This run uses the IHP SG13G2 PDK with a modified .lib file. The gates' delay, capacitance and power values were changed, so the results differ from those of the original IHP SG13G2. The other PDK files (.lef, .gds, wire RC) are unchanged.

--- src/rtl/serial_adder.sv ---
// Bit-serial WIDTH-bit adder: one full_adder cell, LSB first, carry held in a flop.
// Optional SERIAL_ADDER_OVF_EN adds a signed-overflow output ovf.

module full_adder (
  output logic Sout,
  output logic Cout,
  input  logic A,
  input  logic B,
  input  logic Cin
);
  assign Sout = A ^ B ^ Cin;
  assign Cout = (A & B) | (Cin & (A ^ B));
endmodule

module serial_adder #(
  parameter int WIDTH = 8
) (
  input  logic             clk,
  input  logic             rst,
  input  logic             in_valid,
  output logic             in_ready,
  input  logic [WIDTH-1:0] a,
  input  logic [WIDTH-1:0] b,
  input  logic             cin,
  output logic             out_valid,
  input  logic             out_ready,
  output logic [WIDTH-1:0] sum,
  output logic             cout
`ifdef SERIAL_ADDER_OVF_EN
  ,
  output logic             ovf
`endif
);
  localparam int CW = $clog2(WIDTH + 1);

  typedef enum logic [1:0] {IDLE, RUN, DONE} state_t;

  state_t           state;
  logic [WIDTH-1:0] opA;
  logic [WIDTH-1:0] opB;
  logic [WIDTH-1:0] result;
  logic [WIDTH-1:0] resultNext;
  logic             carry;
  logic [CW-1:0]    count;
  logic             faSum;
  logic             faCout;

  full_adder fa (
    .Sout(faSum),
    .Cout(faCout),
    .A   (opA[0]),
    .B   (opB[0]),
    .Cin (carry)
  );

  // New sum bit enters at the MSB so bit 0 lands at position 0 after WIDTH shifts.
  assign resultNext = (result >> 1) | (WIDTH'(faSum) << (WIDTH - 1));

  always_ff @(posedge clk) begin
    if (rst) begin
      state     <= IDLE;
      in_ready  <= 1'b1;
      out_valid <= 1'b0;
      sum       <= '0;
      cout      <= 1'b0;
      opA       <= '0;
      opB       <= '0;
      result    <= '0;
      carry     <= 1'b0;
      count     <= '0;
`ifdef SERIAL_ADDER_OVF_EN
      ovf       <= 1'b0;
`endif
    end else begin
      case (state)
        IDLE: begin
          if (in_valid && in_ready) begin
            opA      <= a;
            opB      <= b;
            carry    <= cin;
            count    <= '0;
            in_ready <= 1'b0;
            state    <= RUN;
          end
        end
        RUN: begin
          opA    <= opA >> 1;
          opB    <= opB >> 1;
          carry  <= faCout;
          result <= resultNext;
          count  <= count + CW'(1);
          if (count == CW'(WIDTH - 1)) begin
            sum       <= resultNext;
            cout      <= faCout;
`ifdef SERIAL_ADDER_OVF_EN
            // On the final bit the carry flop holds the carry into the MSB.
            ovf       <= carry ^ faCout;
`endif
            out_valid <= 1'b1;
            state     <= DONE;
          end
        end
        DONE: begin
          if (out_ready) begin
            out_valid <= 1'b0;
            in_ready  <= 1'b1;
            state     <= IDLE;
          end
        end
        default: state <= IDLE;
      endcase
    end
  end
endmodule

--- config.mk ---
export PLATFORM = ihp-sg13g2
export DESIGN_NAME = serial_adder
export DESIGN_NICKNAME = d
export VERILOG_FILES = /design/src/rtl/serial_adder.sv
export SDC_FILE = /design/constraint.sdc
export NUM_CORES = 1
export LEC_CHECK = 0
export BUFFER_PORTS_ARGS = -buffer_cell sg13g2_buf_2
export CAP_MARGIN = 40
export CORE_ASPECT_RATIO = 0.9
export CORE_MARGIN = 24
export CORE_UTILIZATION = 55
export DETAILED_ROUTE_END_ITERATION = 6
export LIB_FILES = /design/modified/sg13g2_stdcell_typ_1p20V_25C.lib
export PLACE_DENSITY = 0.79
export SYNTH_ARGS = -nofsm -noshare
export SYNTH_HDL_FRONTEND = slang
export SYNTH_SLANG_ARGS = --single-unit
--- constraint.sdc ---
create_clock -name clk -period 1.7 [get_ports clk]
set_input_delay 0.34 -clock clk [delete_from_list [all_inputs] [get_ports clk]]
set_output_delay 0.34 -clock clk [all_outputs]
set_load 0.01 [all_outputs]
--- ihp-sg13g2_excerpts/config.mk ---
# From ihp-sg13g2/config.mk (excerpt)
# A value set with ?= is a default, which the design's own settings replace.
export DONT_USE_CELLS += \
sg13g2_lgcp_1 \
sg13g2_sighold \
sg13g2_slgcp_1 \
sg13g2_dfrbp_2
export IO_PLACER_V ?= Metal2
export IO_PLACER_H ?= Metal3
export CORE_MARGIN ?= 17.5
export PLACE_DENSITY ?= 0.65
export MIN_ROUTING_LAYER    ?= Metal2
export MAX_ROUTING_LAYER    ?= Metal5
--- ihp-sg13g2_excerpts/tech.lef ---
# From ihp-sg13g2/lef/sg13g2_tech.lef (excerpt)
LAYER Metal2
  TYPE ROUTING ;
  DIRECTION VERTICAL ;
  PITCH 0.48 ;
  WIDTH 0.20 ;
END Metal2
LAYER Metal3
  TYPE ROUTING ;
  DIRECTION HORIZONTAL ;
  PITCH 0.42 ;
  WIDTH 0.20 ;
END Metal3
LAYER Metal4
  TYPE ROUTING ;
  DIRECTION VERTICAL ;
  PITCH 0.48 ;
  WIDTH 0.20 ;
END Metal4
LAYER Metal5
  TYPE ROUTING ;
  DIRECTION HORIZONTAL ;
  PITCH 0.42 ;
  WIDTH 0.20 ;
END Metal5
# From ihp-sg13g2/lef/sg13g2_stdcell.lef (excerpt)
SITE CoreSite
  CLASS CORE ;
  SIZE 0.48 BY 3.78 ;
END CoreSite
--- ihp-sg13g2_excerpts/setRC.tcl ---
# From ihp-sg13g2/setRC.tcl (excerpt)
# Resistance in kohm and capacitance in pF, per um of wire. Final timing uses extracted values instead.
set_layer_rc -layer Metal2 -resistance 2.53519E-03 -capacitance 1.69121E-04
set_layer_rc -layer Metal3 -resistance 1.54329E-03 -capacitance 1.82832E-04
set_layer_rc -layer Metal4 -resistance 6.31424E-04 -capacitance 1.66454E-04
set_layer_rc -layer Metal5 -resistance 6.84051E-04 -capacitance 8.57431E-05
set_wire_rc -signal -resistance 2.07259E-03 -capacitance 1.73072E-04
set_wire_rc -clock -resistance 2.48603E-03 -capacitance 1.44812E-04
--- ihp-sg13g2_excerpts/modified/cells.lib ---
/* modified .lib: these are not the original PDK's values */
/* Excerpt of the modified library that the flow read. Cells: for some kinds of gate, the type with
   the most total area after synthesis of the first run. Some cells of the worst setup path after
   synthesis of the first run are included. Delay tables are given for some arcs of that path, cut
   to the rows and columns near its slews and loads. The other tables are samples, cut to their
   first index points. Other cells, attributes and tables are omitted. */
/* /design/modified/sg13g2_stdcell_typ_1p20V_25C.lib (modified) */
library (sg13g2_stdcell_typ_1p20V_25C) {
  delay_model : table_lookup;
  capacitive_load_unit (1,pf);
  leakage_power_unit : "1pW";
  time_unit : "1ns";
  voltage_unit : "1V";
  nom_voltage : 1.2;
  power_lut_template (POWER_7x7ds1) {
    variable_1 : input_transition_time;
    variable_2 : total_output_net_capacitance;
  }
  lu_table_template (TIMING_DELAY_7x7ds1) {
    variable_1 : input_net_transition;
    variable_2 : total_output_net_capacitance;
  }
  power_lut_template (passive_POWER_7x1ds1) {
    variable_1 : input_transition_time;
  }
  cell (sg13g2_a21oi_1) {
    area : 9.072;
    cell_leakage_power : 100.74;
    pin (Y) {
      direction : "output";
      function : "!((A1*A2)+B1)";
      timing () {
        related_pin : "A2";
        timing_sense : negative_unate;
        timing_type : combinational;
        cell_rise (TIMING_DELAY_7x7ds1) {
          index_1 ("0.0186, 0.0966");
          index_2 ("0.001, 0.0234");
          values ( \
            "0.0807699, 0.274083", \
            "0.122193, 0.322866" \
          );
        }
      }
    }
    pin (A1) {
      direction : "input";
      capacitance : 0.00316462;
    }
    pin (A2) {
      direction : "input";
      capacitance : 0.00320196;
    }
    pin (B1) {
      direction : "input";
      capacitance : 0.0030222;
    }
  }
  cell (sg13g2_and3_1) {
    area : 12.7008;
    cell_leakage_power : 87.9972;
    pin (X) {
      direction : "output";
      function : "(A*B*C)";
      timing () {
        related_pin : "A";
        timing_sense : positive_unate;
        timing_type : combinational;
        cell_rise (TIMING_DELAY_7x7ds1) {
          index_1 ("0.0186, 0.0966, 0.174");
          index_2 ("0.001, 0.0234");
          values ( \
            "0.0997894, 0.183714", \
            "0.135087, 0.219578", \
            "0.160782, 0.246977" \
          );
        }
      }
    }
    pin (A) {
      direction : "input";
      capacitance : 0.00271322;
    }
    pin (B) {
      direction : "input";
      capacitance : 0.00269042;
    }
    pin (C) {
      direction : "input";
      capacitance : 0.00269905;
    }
  }
  cell (sg13g2_buf_1) {
    area : 7.2576;
    pin (X) {
      direction : "output";
      function : "A";
      timing () {
        related_pin : "A";
        timing_sense : positive_unate;
        timing_type : combinational;
        cell_rise (TIMING_DELAY_7x7ds1) {
          index_1 ("0.0186, 0.0966");
          index_2 ("0.001, 0.0234");
          values ( \
            "0.0685872, 0.159135", \
            "0.114505, 0.205935" \
          );
        }
      }
    }
    pin (A) {
      direction : "input";
      capacitance : 0.00262553;
    }
  }
  cell (sg13g2_buf_2) {
    area : 9.072;
    pin (X) {
      direction : "output";
      function : "A";
      timing () {
        related_pin : "A";
        timing_sense : positive_unate;
        timing_type : combinational;
        cell_rise (TIMING_DELAY_7x7ds1) {
          index_1 ("0.0186, 0.0966");
          index_2 ("0.001, 0.0468");
          values ( \
            "0.0773743, 0.174159", \
            "0.129042, 0.227318" \
          );
        }
      }
    }
    pin (A) {
      direction : "input";
      capacitance : 0.00303834;
    }
  }
  cell (sg13g2_buf_8) {
    area : 23.5872;
    cell_leakage_power : 658.056;
    pin (X) {
      direction : "output";
      function : "A";
    }
    pin (A) {
      direction : "input";
      capacitance : 0.0099363;
    }
  }
  cell (sg13g2_dfrbpq_1) {
    area : 48.9888;
    cell_leakage_power : 316.52;
    pin (Q) {
      direction : "output";
      function : "IQ";
      timing () {
        related_pin : "CLK";
        timing_sense : non_unate;
        timing_type : rising_edge;
        cell_rise (TIMING_DELAY_7x7ds1) {
          index_1 ("0.0186, 0.0966");
          index_2 ("0.001, 0.0234, 0.039");
          values ( \
            "0.173506, 0.245927, 0.294008", \
            "0.21521, 0.288269, 0.336479" \
          );
        }
      }
    }
    pin (CLK) {
      direction : "input";
      capacitance : 0.00354519;
      internal_power () {
        rise_power (passive_POWER_7x1ds1) {
          index_1 ("0.0186, 0.0966, 0.174");
          values ( \
            "0.00994212, 0.00959445, 0.00961821" \
          );
        }
      }
    }
    pin (D) {
      direction : "input";
      capacitance : 0.00181711;
    }
    pin (RESET_B) {
      direction : "input";
      capacitance : 0.00651092;
    }
    ff (IQ,IQN) {
      clear : "RESET_B'";
      clocked_on : "CLK";
      next_state : "D";
    }
  }
  cell (sg13g2_inv_1) {
    area : 5.4432;
    cell_leakage_power : 35.2818;
    pin (Y) {
      direction : "output";
      function : "!(A)";
      timing () {
        related_pin : "A";
        timing_sense : negative_unate;
        timing_type : combinational;
        cell_rise (TIMING_DELAY_7x7ds1) {
          index_1 ("0.0186, 0.0966");
          index_2 ("0.001, 0.0234, 0.039");
          values ( \
            "0.0236494, 0.0976314, 0.147358", \
            "0.0458084, 0.146486, 0.198193" \
          );
        }
      }
    }
    pin (A) {
      direction : "input";
      capacitance : 0.00367034;
    }
  }
  cell (sg13g2_mux2_1) {
    area : 18.144;
    cell_leakage_power : 160.12;
    pin (X) {
      direction : "output";
      function : "(!S*A0)+(S*A1)";
      timing () {
        related_pin : "A0";
        timing_sense : positive_unate;
        timing_type : combinational;
        cell_rise (TIMING_DELAY_7x7ds1) {
          index_1 ("0.0186, 0.0966, 0.174");
          index_2 ("0.001, 0.0234, 0.039");
          values ( \
            "0.099536, 0.188509, 0.244435", \
            "0.144279, 0.233672, 0.289719", \
            "0.174726, 0.265244, 0.321472" \
          );
        }
      }
      internal_power () {
        related_pin : "S";
        rise_power (POWER_7x7ds1) {
          index_1 ("0.0186, 0.0966, 0.174");
          index_2 ("0.001, 0.0234");
          values ( \
            "0.0084414, 0.00879535", \
            "0.00835645, 0.00869246", \
            "0.00832743, 0.0085976" \
          );
        }
      }
    }
    pin (A0) {
      direction : "input";
      capacitance : 0.00286397;
    }
    pin (A1) {
      direction : "input";
      capacitance : 0.00297115;
    }
    pin (S) {
      direction : "input";
      capacitance : 0.00520182;
    }
  }
  cell (sg13g2_nand2_1) {
    area : 7.2576;
    cell_leakage_power : 53.6221;
    pin (Y) {
      direction : "output";
      function : "!(A*B)";
      timing () {
        related_pin : "A";
        timing_sense : negative_unate;
        timing_type : combinational;
        cell_rise (TIMING_DELAY_7x7ds1) {
          index_1 ("0.0186, 0.0966");
          index_2 ("0.001, 0.0234, 0.039");
          values ( \
            "0.0422555, 0.16156, 0.241979", \
            "0.0812924, 0.240894, 0.324181" \
          );
        }
      }
    }
    pin (A) {
      direction : "input";
      capacitance : 0.0031168;
    }
    pin (B) {
      direction : "input";
      capacitance : 0.00321637;
    }
  }
  cell (sg13g2_nor2_1) {
    area : 7.2576;
    cell_leakage_power : 58.8757;
    pin (Y) {
      direction : "output";
      function : "!(A+B)";
      timing () {
        related_pin : "A";
        timing_sense : negative_unate;
        timing_type : combinational;
        cell_fall (TIMING_DELAY_7x7ds1) {
          index_1 ("0.0186, 0.0966, 0.174");
          index_2 ("0.001, 0.0234");
          values ( \
            "0.0409896, 0.124955", \
            "0.0838418, 0.200893", \
            "0.108416, 0.258591" \
          );
        }
      }
      internal_power () {
        related_pin : "B";
        rise_power (POWER_7x7ds1) {
          index_1 ("0.0186, 0.0966, 0.174");
          index_2 ("0.001, 0.0234");
          values ( \
            "0.00143851, 0.00170757", \
            "0.00138479, 0.00154445", \
            "0.00148402, 0.00153021" \
          );
        }
      }
    }
    pin (A) {
      direction : "input";
      capacitance : 0.00431777;
    }
    pin (B) {
      direction : "input";
      capacitance : 0.00414507;
    }
  }
  cell (sg13g2_nor3_1) {
    area : 9.072;
    pin (Y) {
      direction : "output";
      function : "!(A+B+C)";
      timing () {
        related_pin : "C";
        timing_sense : negative_unate;
        timing_type : combinational;
        cell_rise (TIMING_DELAY_7x7ds1) {
          index_1 ("0.0186, 0.0966");
          index_2 ("0.001, 0.0234, 0.039");
          values ( \
            "0.0896011, 0.417122, 0.639803", \
            "0.130283, 0.465072, 0.688626" \
          );
        }
      }
    }
    pin (A) {
      direction : "input";
      capacitance : 0.00427559;
    }
    pin (B) {
      direction : "input";
      capacitance : 0.00429161;
    }
    pin (C) {
      direction : "input";
      capacitance : 0.00411624;
    }
  }
  cell (sg13g2_o21ai_1) {
    area : 9.072;
    cell_leakage_power : 124.107;
    pin (Y) {
      direction : "output";
      function : "!((A1+A2)*B1)";
      timing () {
        related_pin : "A1";
        timing_sense : negative_unate;
        timing_type : combinational;
        cell_rise (TIMING_DELAY_7x7ds1) {
          index_1 ("0.0186, 0.0966, 0.174");
          index_2 ("0.001, 0.0234, 0.039");
          values ( \
            "0.108283, 0.362276, 0.536194", \
            "0.154464, 0.414772, 0.589149", \
            "0.184492, 0.459699, 0.634714" \
          );
        }
      }
    }
    pin (A1) {
      direction : "input";
      capacitance : 0.00502361;
    }
    pin (A2) {
      direction : "input";
      capacitance : 0.00497749;
    }
    pin (B1) {
      direction : "input";
      capacitance : 0.00478235;
    }
  }
  cell (sg13g2_or2_1) {
    area : 9.072;
    pin (X) {
      direction : "output";
      function : "(A+B)";
      timing () {
        related_pin : "B";
        timing_sense : positive_unate;
        timing_type : combinational;
        cell_rise (TIMING_DELAY_7x7ds1) {
          index_1 ("0.0966, 0.174, 0.3294");
          index_2 ("0.001, 0.0234");
          values ( \
            "0.161502, 0.285525", \
            "0.201573, 0.327171", \
            "0.256979, 0.389067" \
          );
        }
      }
    }
    pin (A) {
      direction : "input";
      capacitance : 0.00266625;
    }
    pin (B) {
      direction : "input";
      capacitance : 0.00248089;
    }
  }
  cell (sg13g2_or3_1) {
    area : 12.7008;
    cell_leakage_power : 92.6615;
    pin (X) {
      direction : "output";
      function : "(A+B+C)";
    }
    pin (A) {
      direction : "input";
      capacitance : 0.00280177;
    }
    pin (B) {
      direction : "input";
      capacitance : 0.00272984;
    }
    pin (C) {
      direction : "input";
      capacitance : 0.00259533;
    }
  }
  cell (sg13g2_tiehi) {
    area : 7.2576;
    cell_leakage_power : 28.4524;
    pin (L_HI) {
      direction : "output";
      function : "1";
    }
  }
  cell (sg13g2_xnor2_1) {
    area : 14.5152;
    cell_leakage_power : 109.07;
    pin (Y) {
      direction : "output";
      function : "!(A^B)";
      timing () {
        related_pin : "A";
        timing_sense : non_unate;
        timing_type : combinational;
        cell_rise (TIMING_DELAY_7x7ds1) {
          index_1 ("0.0186, 0.0966");
          index_2 ("0.001, 0.0234, 0.039");
          values ( \
            "0.084314, 0.288943, 0.428338", \
            "0.127004, 0.338804, 0.478762" \
          );
        }
      }
    }
    pin (A) {
      direction : "input";
      capacitance : 0.00758942;
    }
    pin (B) {
      direction : "input";
      capacitance : 0.00686922;
    }
  }
}
Results with the modified .lib:
* Cells and area after synthesis of the first run, for the excerpt's cell types
** Cells by type
- dfrbpq_1 :: number 41, area of all instances 2008.5 um2
- mux2_1 :: number 16, area of all instances 290.3 um2
- nor2_1 :: number 38, area of all instances 275.8 um2
- nand2_1 :: number 28, area of all instances 203.2 um2
- a21oi_1 :: number 22, area of all instances 199.6 um2
- nor3_1 :: number 17, area of all instances 154.2 um2
- buf_8 :: number 2, area of all instances 47.2 um2
- buf_1 :: number 6, area of all instances 43.5 um2
- buf_2 :: number 4, area of all instances 36.3 um2
- o21ai_1 :: number 4, area of all instances 36.3 um2
- xnor2_1 :: number 2, area of all instances 29.0 um2
- and3_1 :: number 2, area of all instances 25.4 um2
- inv_1 :: number 4, area of all instances 21.8 um2
- or3_1 :: number 1, area of all instances 12.7 um2
- or2_1 :: number 1, area of all instances 9.1 um2
- tiehi :: number 1, area of all instances 7.3 um2
- other types (10) :: number 24, area of all instances 270.3 um2
- all cells :: number 213, area of all instances 3670.5 um2

* Slew, load and delay along the worst setup path after synthesis of the first run
No wires, ideal clock.
** Launch
- Path type :: input to register
- Input arrival :: 0.3400 ns
** Arcs
- a21oi_1 :: timing arc A2->Y, edge in and out fall->rise, input transition 0.0000 ns, fanout 2, load capacitance 0.0107 pF, arc delay 0.1539 ns
- or2_1 :: timing arc B->X, edge in and out rise->rise, input transition 0.1770 ns, fanout 1, load capacitance 0.0027 pF, arc delay 0.2120 ns
- buf_1 :: timing arc A->X, edge in and out rise->rise, input transition 0.0523 ns, fanout 3, load capacitance 0.0094 pF, arc delay 0.1224 ns
- buf_2 :: timing arc A->X, edge in and out rise->rise, input transition 0.0677 ns, fanout 10, load capacitance 0.0428 pF, arc delay 0.1990 ns
- nor2_1 :: timing arc A->Y, edge in and out rise->fall, input transition 0.1334 ns, fanout 1, load capacitance 0.0040 pF, arc delay 0.1134 ns
- nor3_1 :: timing arc C->Y, edge in and out fall->rise, input transition 0.0730 ns, fanout 1, load capacitance 0.0018 pF, arc delay 0.1299 ns
** At the end point
- Arrival :: 1.2706 ns
- Data required time :: 1.5342 ns
- Setup slack :: 0.2636 ns

Results with the modified .lib:
==> out/qor.csv, run 1 <==
stage,metric,value,unit
sta,drv_fanout,0,
sta,final.setup_skew,8.55,ps
clocking,htreeDepth,3,
floorplan,initial_utilization,59.5,%
logic_synthesis,yosysTopAreaCell,dfrbpq_1,
sta,max_freq,0.636,GHz
logic_synthesis,synth_compound_area_share,7.41,%
routing,routedWlPerCell,20.5,µm
logic_synthesis,muxShareOfSynthArea,7.91,%
placement,post-dp-hpwl,5110,µm
setup_path,setup.worst_path.end_class,flop,
logic_synthesis,synthCells,213,
flow_run,cap_violations,0,
setup_path,cp_max_fo,7,
logic_synthesis,synth_commonest_cells,"dfrbpq_1 (41), nor2_1 (38), nand2_1 (28)",
pwr,power_density,417,mW/mm²
logic_synthesis,yosysMostFrequentCell,dfrbpq_1,
floorplan,ios,32,
logic_synthesis,ys_ff_latch,41,
sta,finalSetupViolCount,0,
sta,hold_viol_final,0,
logic_synthesis,synth_top_area_share,54.7,%
run_status,status,finished clean,
logic_synthesis,synth_ff_type,dfrbpq_1,
cells_and_area,fill_cells,296,
floorplan,taps,0,
routing,wl_metal2,3690,µm
cells_and_area,area.growth.synth_to_final,22.8,%
clocking,hold_buffers,0,
clocking,clkLatencyLatePin,340,ps
routing,vias,1622,
sta,max_slew.worst_pin.slew,295,ps
clocking,cts_tree,done,
sta,timing.final.crit_share,92.5,%
hold_path,hold_path_class,input pin to flop,
logic_synthesis,synth_simple_gate_area_share,23.7,%
logic_synthesis,synth.avg_cell_area,17.2,µm²
routing,wirelength,6490,µm
routing,metal3_length,2570,µm
clocking,numCtsBuffers,9,
placement,portBuffers,31,
setup_path,critical_path_class,flop to flop,
global_route,antenna_found_initial,0,
routing,drc,0,
global_route,grtUsageTotal,5.49,%
floorplan,fp.coreArea,0.00617,mm²
cells_and_area,diodes,0,
routing,viasPerCell,5.12,
cells_and_area,nets,333,
sta,slew_violations,0,
global_route,first_global_vias,1619,
floorplan,fp.dieW,134,µm
global_route,grt_max_degree,9,
sta,slew_headroom,88.3,%
sta,setup_ws,127,ps
sta,fin_crit,1570,ps
logic_synthesis,synth.area.top_cells,"dfrbpq_1 (55%), mux2_1 (7.9%), nor2_1 (7.5%), nand2_1 (5.5%), a21oi_1 (5.4%)",
logic_synthesis,yosys.area_share.xor_xnor,0.791,%
setup_path,cp-start-kind,flop,
floorplan,rows,19,
global_route,grt_overflow,0,
clocking,clk_path_buf_depth,2,
floorplan,dieArea,0.0168,mm²
routing,drt_iter0_drc,97,
placement,dp_slack,-36.9,ps
logic_synthesis,synthDistinctLibCells,26,
placement,gp_congestion,0.502,
clocking,cts_sinks,41,
floorplan,die_y,126,µm
cells_and_area,post-route-cell-area,0.00451,mm²
logic_synthesis,ys_warn_count,1,
clocking,cts_root_buf,buf_4,
cells_and_area,drive_above_1_share,19.6,%
logic_synthesis,synth_area,0.00367,mm²
pwr,leakagePower,73.8,nW
setup_path,crit_required,1860,ps
routing,route.metal4.wl,225,µm
logic_synthesis,synth_comb_area_leader,simple AND/OR/NAND/NOR gates,
logic_synthesis,yosysSeqAreaShare,54.7,%
setup_path,arrival,1730,ps
clocking,clk_pin_slew_worst_paths,70,ps
routing,firstDrtPassIters,4,
pwr,vdd_ir_drop_max,3.05,mV
global_route,grt_pass1_wl,10300,µm
placement,dpl-instance-area,0.00429,mm²
routing,drtAntennaViolNets,0,
## state kept, by name, summed over array words and instances, names as in the netlist
name       cells
cout           1
opB            8
opA            8
in_ready       1
sum            8
result         7
out_valid      1
count          4
state          2
carry          1
## cell type report
class	count	area [µm²]	area share [%]
repair buffers	63	544	12.1
inverters	4	21.8	0.483
flip-flops and latches	41	2010	44.5
clock inverters	7	38.1	0.845
clock buffers	9	131	2.90
multi-input cells	152	1470	32.6
tie cells	41	298	6.60
## layer usage
layer / vias up / GRT usage (%) / part of all wire [%]
Metal1: 902 / - / -
Metal3: 40 / 7.96 / 40
Metal5: - / 0 / 0
Metal4: 0 / 0.163 / 3.5
Metal2: 680 / 14.6 / 57
## metrics by stage
step | std cells | power [mW] | TNS, ps | hold WS (ps) | util (%)
2_1_floorplan | 253 | 1.40 | 0 | 367 | -
3_3_place_gp | 297 | 1.45 | 0 | 384 | 69.5
3_5_place_dp | 297 | 1.45 | -39.2 | 390 | 69.5
4_1_cts | 313 | 1.88 | 0 | 221 | 72.3
5_1_grt | 317 | 1.96 | -38.5 | 214 | 73.1
6_report | 317 | 1.88 | 0 | 235 | 73.1
## worst paths after layout
check | startpoint | endpoint | slack, ps | cells after the start
max | in_ready | opB[4] | 130 | 5
min | rst | sum[2] | 230 | 2
max reg2reg | in_ready | opB[4] | 130 | 5
min reg2reg | result[1] | sum[0] | 410 | 2
## worst max-delay path, cell delays in order (launching register included)
cell      delay (ps)
dfrbpq_1         250
a21oi_1          210
or2_1            360
buf_2            270
nor2_1           120
nor3_1           190
## where the power goes
group	switching [mW]	internal, mW
clock network	0.259	0.184
registers	0.0263	1.22
logic	0.120	0.0727
## repair_timing
| item | CTS | global route |
|---|---|---|
| endpoints found under the setup margin | 0 | 16 |
| resized for setup | 0 | 4 |
| setup buffers | 0 | 4 |
| hold endpoints to repair | 0 | 0 |
## cell usage in the layout (no fill, tap or decap), types with 2 or more instances in the layout
cell / synthesis / layout
nor3_1: 17 / 17
nor2_1: 38 / 38
buf_2: 4 / 40
nand2_2: 8 / 8
buf_4: 3 / 11
nor4_1: 2 / 2
a21oi_1: 22 / 22
mux2_1: 16 / 16
o21ai_1: 4 / 4
buf_1: 6 / 21
and3_1: 2 / 2
nand2_1: 28 / 28
a22oi_1: 2 / 2
dfrbpq_1: 41 / 41
nand3_1: 3 / 3
and2_1: 2 / 2
tiehi: 1 / 41
xnor2_1: 2 / 2
inv_1: 4 / 11
## cell families (layout without fill, tap and decap cells)
group,after synthesis,after routing
AO/OA/AOI/OAI,29,29
XOR/XNOR,2,2
buffers and inverters,19,83
flip-flops,41,41
multiplexers,16,16
other,1,41
AND/OR/NAND/NOR,105,105
No activity file was read; power rests on OpenSTA's default activity.
==> run 2: changes to the inputs <==
Settings changed: SYNTH_HIERARCHICAL set to 1.
Results with the modified .lib:
==> run 2 against run 1 <==
Against the previous run:
- register-to-register slack barely moved
- worst hold slack improved by 11 ps
- synthesized cell count rose by 8.0%
- critical path type unchanged
- maximum frequency rose by 0.36%
- highest routed layer unchanged
- power rose by 1.3%
==> out/qor.csv, run 2 <==
stage,metric,value,unit
floorplan,dieArea,0.0175,mm²
logic_synthesis,synth_ff_type,dfrbpq_1,
pwr,vdd_ir_drop_max,2.57,mV
setup_path,critPathTopFamily,simple AND/OR/NAND/NOR gates,
floorplan,rows,20,
flow_run,cap_violations,0,
floorplan,fp.dieW,137,µm
cells_and_area,reg_top3,"opA x8, opB x8, sum x8",
global_route,grt_max_degree,9,
sta,setup_tns,0,ps
placement,dp.cells,315,
logic_synthesis,synth_area,0.00391,mm²
sta,timing.final.crit_share,92.2,%
routing,wirelength,6580,µm
placement,gp_congestion,0.462,
clocking,clkLatencyLatePin,340,ps
logic_synthesis,synth_commonest_cells,"dfrbpq_1 (41), inv_1 (33), mux2_1 (25)",
logic_synthesis,synth_compound_area_share,12.6,%
global_route,grt_overflow,0,
setup_path,crit_top_cell,buf_1,
floorplan,initial_utilization,58.2,%
clocking,clk_path_buf_depth,2,
logic_synthesis,yosysTopAreaCell,dfrbpq_1,
routing,route.metal4.wl,117,µm
cells_and_area,fin_cells,334,
setup_path,cpPeakStageDelay,310,ps
floorplan,ios,32,
logic_synthesis,synth_simple_gate_area_share,15.6,%
clocking,clk_pin_slew_worst_paths,70,ps
setup_path,critical_path.cell_chain,"buf_1, buf_1, nand2b_1, or3_1, a221oi_1",
clocking,cts_tree,done,
clocking,cts_root_buf,buf_4,
sta,max_freq,0.638,GHz
logic_synthesis,muxShareOfSynthArea,11.6,%
logic_synthesis,yosysMostFrequentCell,dfrbpq_1,
placement,post-dp-hpwl,5120,µm
logic_synthesis,synthCells,230,
routing,firstDrtPassIters,4,
global_route,antenna_found_initial,0,
setup_path,critical_path_class,flop to flop,
routing,drt_iter0_drc,75,
pwr,p_int,1.49,mW
routing,drc,0,
logic_synthesis,synth.avg_cell_area,17.0,µm²
routing,metal3_length,2720,µm
floorplan,fp.coreArea,0.00671,mm²
pwr,leakagePower,84.0,nW
setup_path,crit_required,1880,ps
cells_and_area,nets,350,
sta,slew_violations,0,
clocking,numCtsBuffers,9,
sta,drv_fanout,0,
cells_and_area,diodes,0,
sta,slew_headroom,82.3,%
pwr,power_density,400,mW/mm²
clocking,htreeDepth,3,
global_route,first_global_vias,1778,
cells_and_area,area.growth.synth_to_final,21.9,%
sta,final.setup_skew,7.97,ps
routing,wl_metal2,3740,µm
routing,routedWlPerCell,19.7,µm
logic_synthesis,synthDistinctLibCells,25,
global_route,grt_pass1_wl,10400,µm
logic_synthesis,synth_top_area_share,51.4,%
sta,finalSetupViolCount,0,
floorplan,taps,0,
placement,portBuffers,31,
logic_synthesis,synth.area.top_cells,"dfrbpq_1 (51%), mux2_1 (12%), a221oi_1 (6.3%), inv_1 (4.6%), nor2b_1 (4.4%)",
pwr,netSwitchingFraction,22.0,%
sta,rsz0062_at_grt,no,
floorplan,die_y,128,µm
setup_path,cp_max_fo,5,
logic_synthesis,yosysSeqAreaShare,51.4,%
logic_synthesis,ys_ff_latch,41,
pwr,comb_power_share,11.0,%
routing,viasPerCell,5.11,
routing,vias,1708,
cells_and_area,drive_above_1_share,15.6,%
sta,hold_viol_final,0,
sta,max_slew.worst_pin.slew,445,ps
setup_path,arrival,1750,ps
clocking,cts_sinks,41,
run_status,status,finished clean,
pwr,power.switching,419,µW
cells_and_area,most-common-layout-cells,"dfrbpq_1 (41), tiehi (41), inv_1 (40)",
setup_path,setup.worst_path.end_class,flop,
pwr,p_seq_share,65.7,%
placement,dpl-instance-area,0.00456,mm²
setup_path,cp_slowest_cell,or3_1,
routing,drtAntennaViolNets,0,
global_route,grtUsageTotal,5.31,%
logic_synthesis,ys_warn_count,4,
hold_path,hold_path_class,input pin to flop,
pwr,clkPwrFrac,23.3,%
setup_path,cp-start-kind,flop,
logic_synthesis,yosys.area_share.xor_xnor,0.743,%
logic_synthesis,synth_comb_area_leader,simple AND/OR/NAND/NOR gates,
setup_path,path_buf_inv,2,
sta,fin_crit,1570,ps
cells_and_area,post-route-cell-area,0.00476,mm²
[run 2: cell types whose count changed after synthesis, sizes merged, moves of 3 or more]
cell    change
nand2b      +5
nor2       -19
a221oi     +16
a21oi       -4
nand2      -19
inv        +29
nor2b      +21
mux2        +9
o21ai       +3
nor3       -17
[run 2: per-layer routing]
layer / GRT usage [%] / vias up / share of wire, %
Metal1: - / 964 / -
Metal5: 0 / - / 0
Metal3: 8.16 / 18 / 41
Metal2: 13.9 / 726 / 57
Metal4: 0 / 0 / 1.8
[run 2: cell families (layout without fill, tap and decap cells)]
group           Yosys count  count (layout)
simple gates             71              71
flops                    41              41
other cells               1              41
mux                      25              25
xor+xnor                  2               2
compound gates           43              43
buf+inv                  47             111
[run 2: final cells by class]
| type | instances | area (µm²) |
|---|---|---|
| Clock buffer | 9 | 131 |
| Clock inverter | 7 | 38.1 |
| Fill cell | 321 | 1950 |
| Inverter | 33 | 180 |
| Multi-Input combinational cell | 141 | 1590 |
| Sequential cell | 41 | 2010 |
| Tie cell | 41 | 298 |
| Timing Repair Buffer | 62 | 515 |
[run 2: path summary, 6_finish.rpt]
kind / startpoint / cells past startpoint / slack [ps] / to
min: rst / 2 / 250 / result[5]
min reg2reg: result[2] / 2 / 430 / result[1]
max reg2reg: state[1] / 5 / 130 / count[1]
max: state[1] / 5 / 130 / count[1]
[run 2: stage by stage]
step	worst slack [ps]	hold slack, ps	power, mW	utilization [%]
4_1_cts	14.4	228	1.92	70.5
6_report	133	246	1.91	70.9
2_1_floorplan	118	371	1.41	-
3_3_place_gp	101	396	1.47	68.0
5_1_grt	4.26	227	1.99	70.9
3_5_place_dp	24.5	408	1.48	68.0
[run 2: what timing repair did]
action | CTS | global route
resized for setup | 0 | 2
hold buffers | 0 | 0
setup buffers | 0 | 3
hold endpoints to repair | 0 | 0
endpoints found under the setup margin | 0 | 28
[run 2: power by group through the flow]
stage / combinational [mW] / sequential, mW / clock, mW
2_1_floorplan: 0.146 / 1.27 / 0
3_3_place_gp: 0.198 / 1.27 / 0
3_5_place_dp: 0.205 / 1.28 / 0
4_1_cts: 0.205 / 1.25 / 0.461
5_1_grt: 0.236 / 1.25 / 0.501
6_report: 0.209 / 1.25 / 0.445
==> run 3: changes to the inputs <==
Settings changed: SETUP_SLACK_MARGIN set to 0.4.
Results with the modified .lib:
==> run 3 against run 2 <==
Against the previous run:
- count of clock-buffer cells in the layout unchanged
- routed wire length grew 16%
- core utilization up 6.6 points
- global-route usage rose by 0.76 points
- maximum frequency up 8.5%
- final area rose by 9.4%
- critical path type unchanged
==> out/qor.csv, run 3 (same netlist as run 2, synthesis figures left out) <==
stage,metric,value,unit
global_route,grt_overflow,0,
clocking,hold_buffers,0,
global_route,antenna_found_initial,0,
routing,drc,0,
sta,final.setup_skew,9.00,ps
setup_path,crit_required,1920,ps
placement,portBuffers,31,
setup_path,critical_path.cell_chain,"buf_2, nor2b_2, buf_2, nand4_1, mux2_1",
routing,wl_metal2,4410,µm
pwr,leakagePower,82.5,nW
floorplan,dieArea,0.0175,mm²
cells_and_area,reg_top3,"opA x8, opB x8, sum x8",
routing,metal3_length,3060,µm
placement,post-dp-hpwl,5230,µm
sta,max_freq,0.692,GHz
setup_path,cp-start-kind,flop,
floorplan,rows,20,
sta,drv_fanout,0,
setup_path,crit_start,state[1],
clocking,cts_root_buf,buf_4,
placement,gp_congestion,0.473,
hold_path,hold_path_class,input pin to flop,
floorplan,fp.coreArea,0.00671,mm²
cells_and_area,diodes,0,
cells_and_area,drive_above_1_share,24.6,%
sta,slew_violations,0,
cells_and_area,layout_commonest_cell,buf_2,
routing,firstDrtPassIters,6,
sta,slew_headroom,87.0,%
global_route,grt_max_degree,9,
setup_path,setup.worst_path.end_class,flop,
cells_and_area,area.growth.synth_to_final,33.3,%
global_route,first_global_vias,1934,
clocking,cts_tree,done,
setup_path,cpPeakStageDelay,310,ps
clocking,numCtsBuffers,9,
pwr,power_density,380,mW/mm²
floorplan,ios,32,
setup_path,rrSetupSlack,260,ps
global_route,grt_pass1_wl,11900,µm
setup_path,cp_max_fo,4,
routing,route.metal4.wl,179,µm
clocking,clk_path_buf_depth,2,
setup_path,r2r_start,state[1],
setup_path,critPathTopFamily,simple AND/OR/NAND/NOR gates,
cells_and_area,regArea,0.00202,mm²
cells_and_area,nets,370,
sta,rsz0062_at_grt,yes,
floorplan,fp.dieW,137,µm
run_status,status,finished clean,
clocking,htreeDepth,3,
placement,dp.cells,316,
routing,vias,1838,
setup_path,ff2ff_path_depth,5,
routing,routedWlPerCell,21.6,µm
sta,fin_crit,1440,ps
sta,max_slew.worst_pin.slew,325,ps
placement,dp_slack,83.9,ps
flow_run,cap_violations,0,
sta,timing.final.crit_share,85.0,%
sta,finalSetupViolCount,0,
setup_path,crit_top_cell,buf_2,
sta,hold_viol_final,0,
setup_path,path_buf_inv,2,
clocking,clkLatencyLatePin,350,ps
floorplan,taps,0,
pwr,power,1.98,mW
setup_path,reg2reg_to,count[3],
setup_path,critical_path_class,flop to flop,
setup_path,arrival,1660,ps
clocking,clk_pin_slew_worst_paths,70,ps
clocking,cts_sinks,41,
sta,setup_tns,0,ps
routing,viasPerCell,5.19,
sta,setup_ws,255,ps
hold_path,whs_path_depth,3,
floorplan,die_y,128,µm
routing,drtAntennaViolNets,0,
hold_path,hold_end,opB[7],
sta,fin_hold_ws,275,ps
cells_and_area,fill_cells,287,
hold_path,hp-start,b[7],
cells_and_area,most-common-layout-cells,"buf_2 (45), tiehi (41), inv_1 (40)",
global_route,grtUsageTotal,6.07,%
setup_path,cp_slowest_cell,nand4_1,
routing,wirelength,7640,µm
cells_and_area,fin_cells,354,
floorplan,initial_utilization,58.2,%
cells_and_area,multi_input_area,0.00162,mm²
pwr,vdd_ir_drop_max,2.72,mV
routing,drt_iter0_drc,79,
[run 3: area by class of cell]
cell class | instances | area share, %
Inverter | 33 | 3.45
Clock inverter | 7 | 0.731
Sequential cell | 41 | 38.7
Clock buffer | 9 | 2.51
Tie cell | 41 | 5.71
Multi-Input combinational cell | 141 | 31.1
Timing Repair Buffer | 82 | 17.8
[run 3: worst max path at each step]
| stage | to | slack, ps | depth (start not counted) |
|---|---|---|---|
| after detailed placement | opA[2] | 80 | 5 |
| after global placement | opA[1] | 160 | 5 |
| after global routing | count[3] | 170 | 5 |
| final | count[3] | 260 | 5 |
| after floorplan | cout | 150 | 5 |
| after CTS | cout | 240 | 5 |
[run 3: stage by stage]
stage | utilization, % | area (µm²)
2_1_floorplan | - | 4200
3_3_place_gp | 68.4 | 4590
3_5_place_dp | 68.4 | 4590
4_1_cts | 75.9 | 5100
5_1_grt | 77.6 | 5210
6_report | 77.6 | 5210
[run 3: report_power, final]
part / switching (mW) / total [mW] / internal, mW
Sequential: 0.0293 / 1.25 / 1.23
Clock: 0.263 / 0.447 / 0.184
Combinational: 0.150 / 0.278 / 0.127
Total: 0.443 / 1.98 / 1.54
[run 3: repair_timing]
action / CTS / global route
setup buffers: 18 / 4
gates resized for setup: 34 / 19
pin swaps: 19 / 18
gates cloned: 0 / 0
setup endpoints to repair: 40 / 40
[run 3: worst min-delay path, delay by kind of cell]
kind,cells,cell delay [ps]
buf+inv,1,80
compound gates,1,100
simple gates,1,70
[run 3: layer usage]
layer	track usage, %	vias to the layer above	share of wire (%)
Metal1	-	1001	-
Metal2	17.3	809	58
Metal3	8.22	28	40
Metal4	0	0	2.3
Metal5	0	-	0
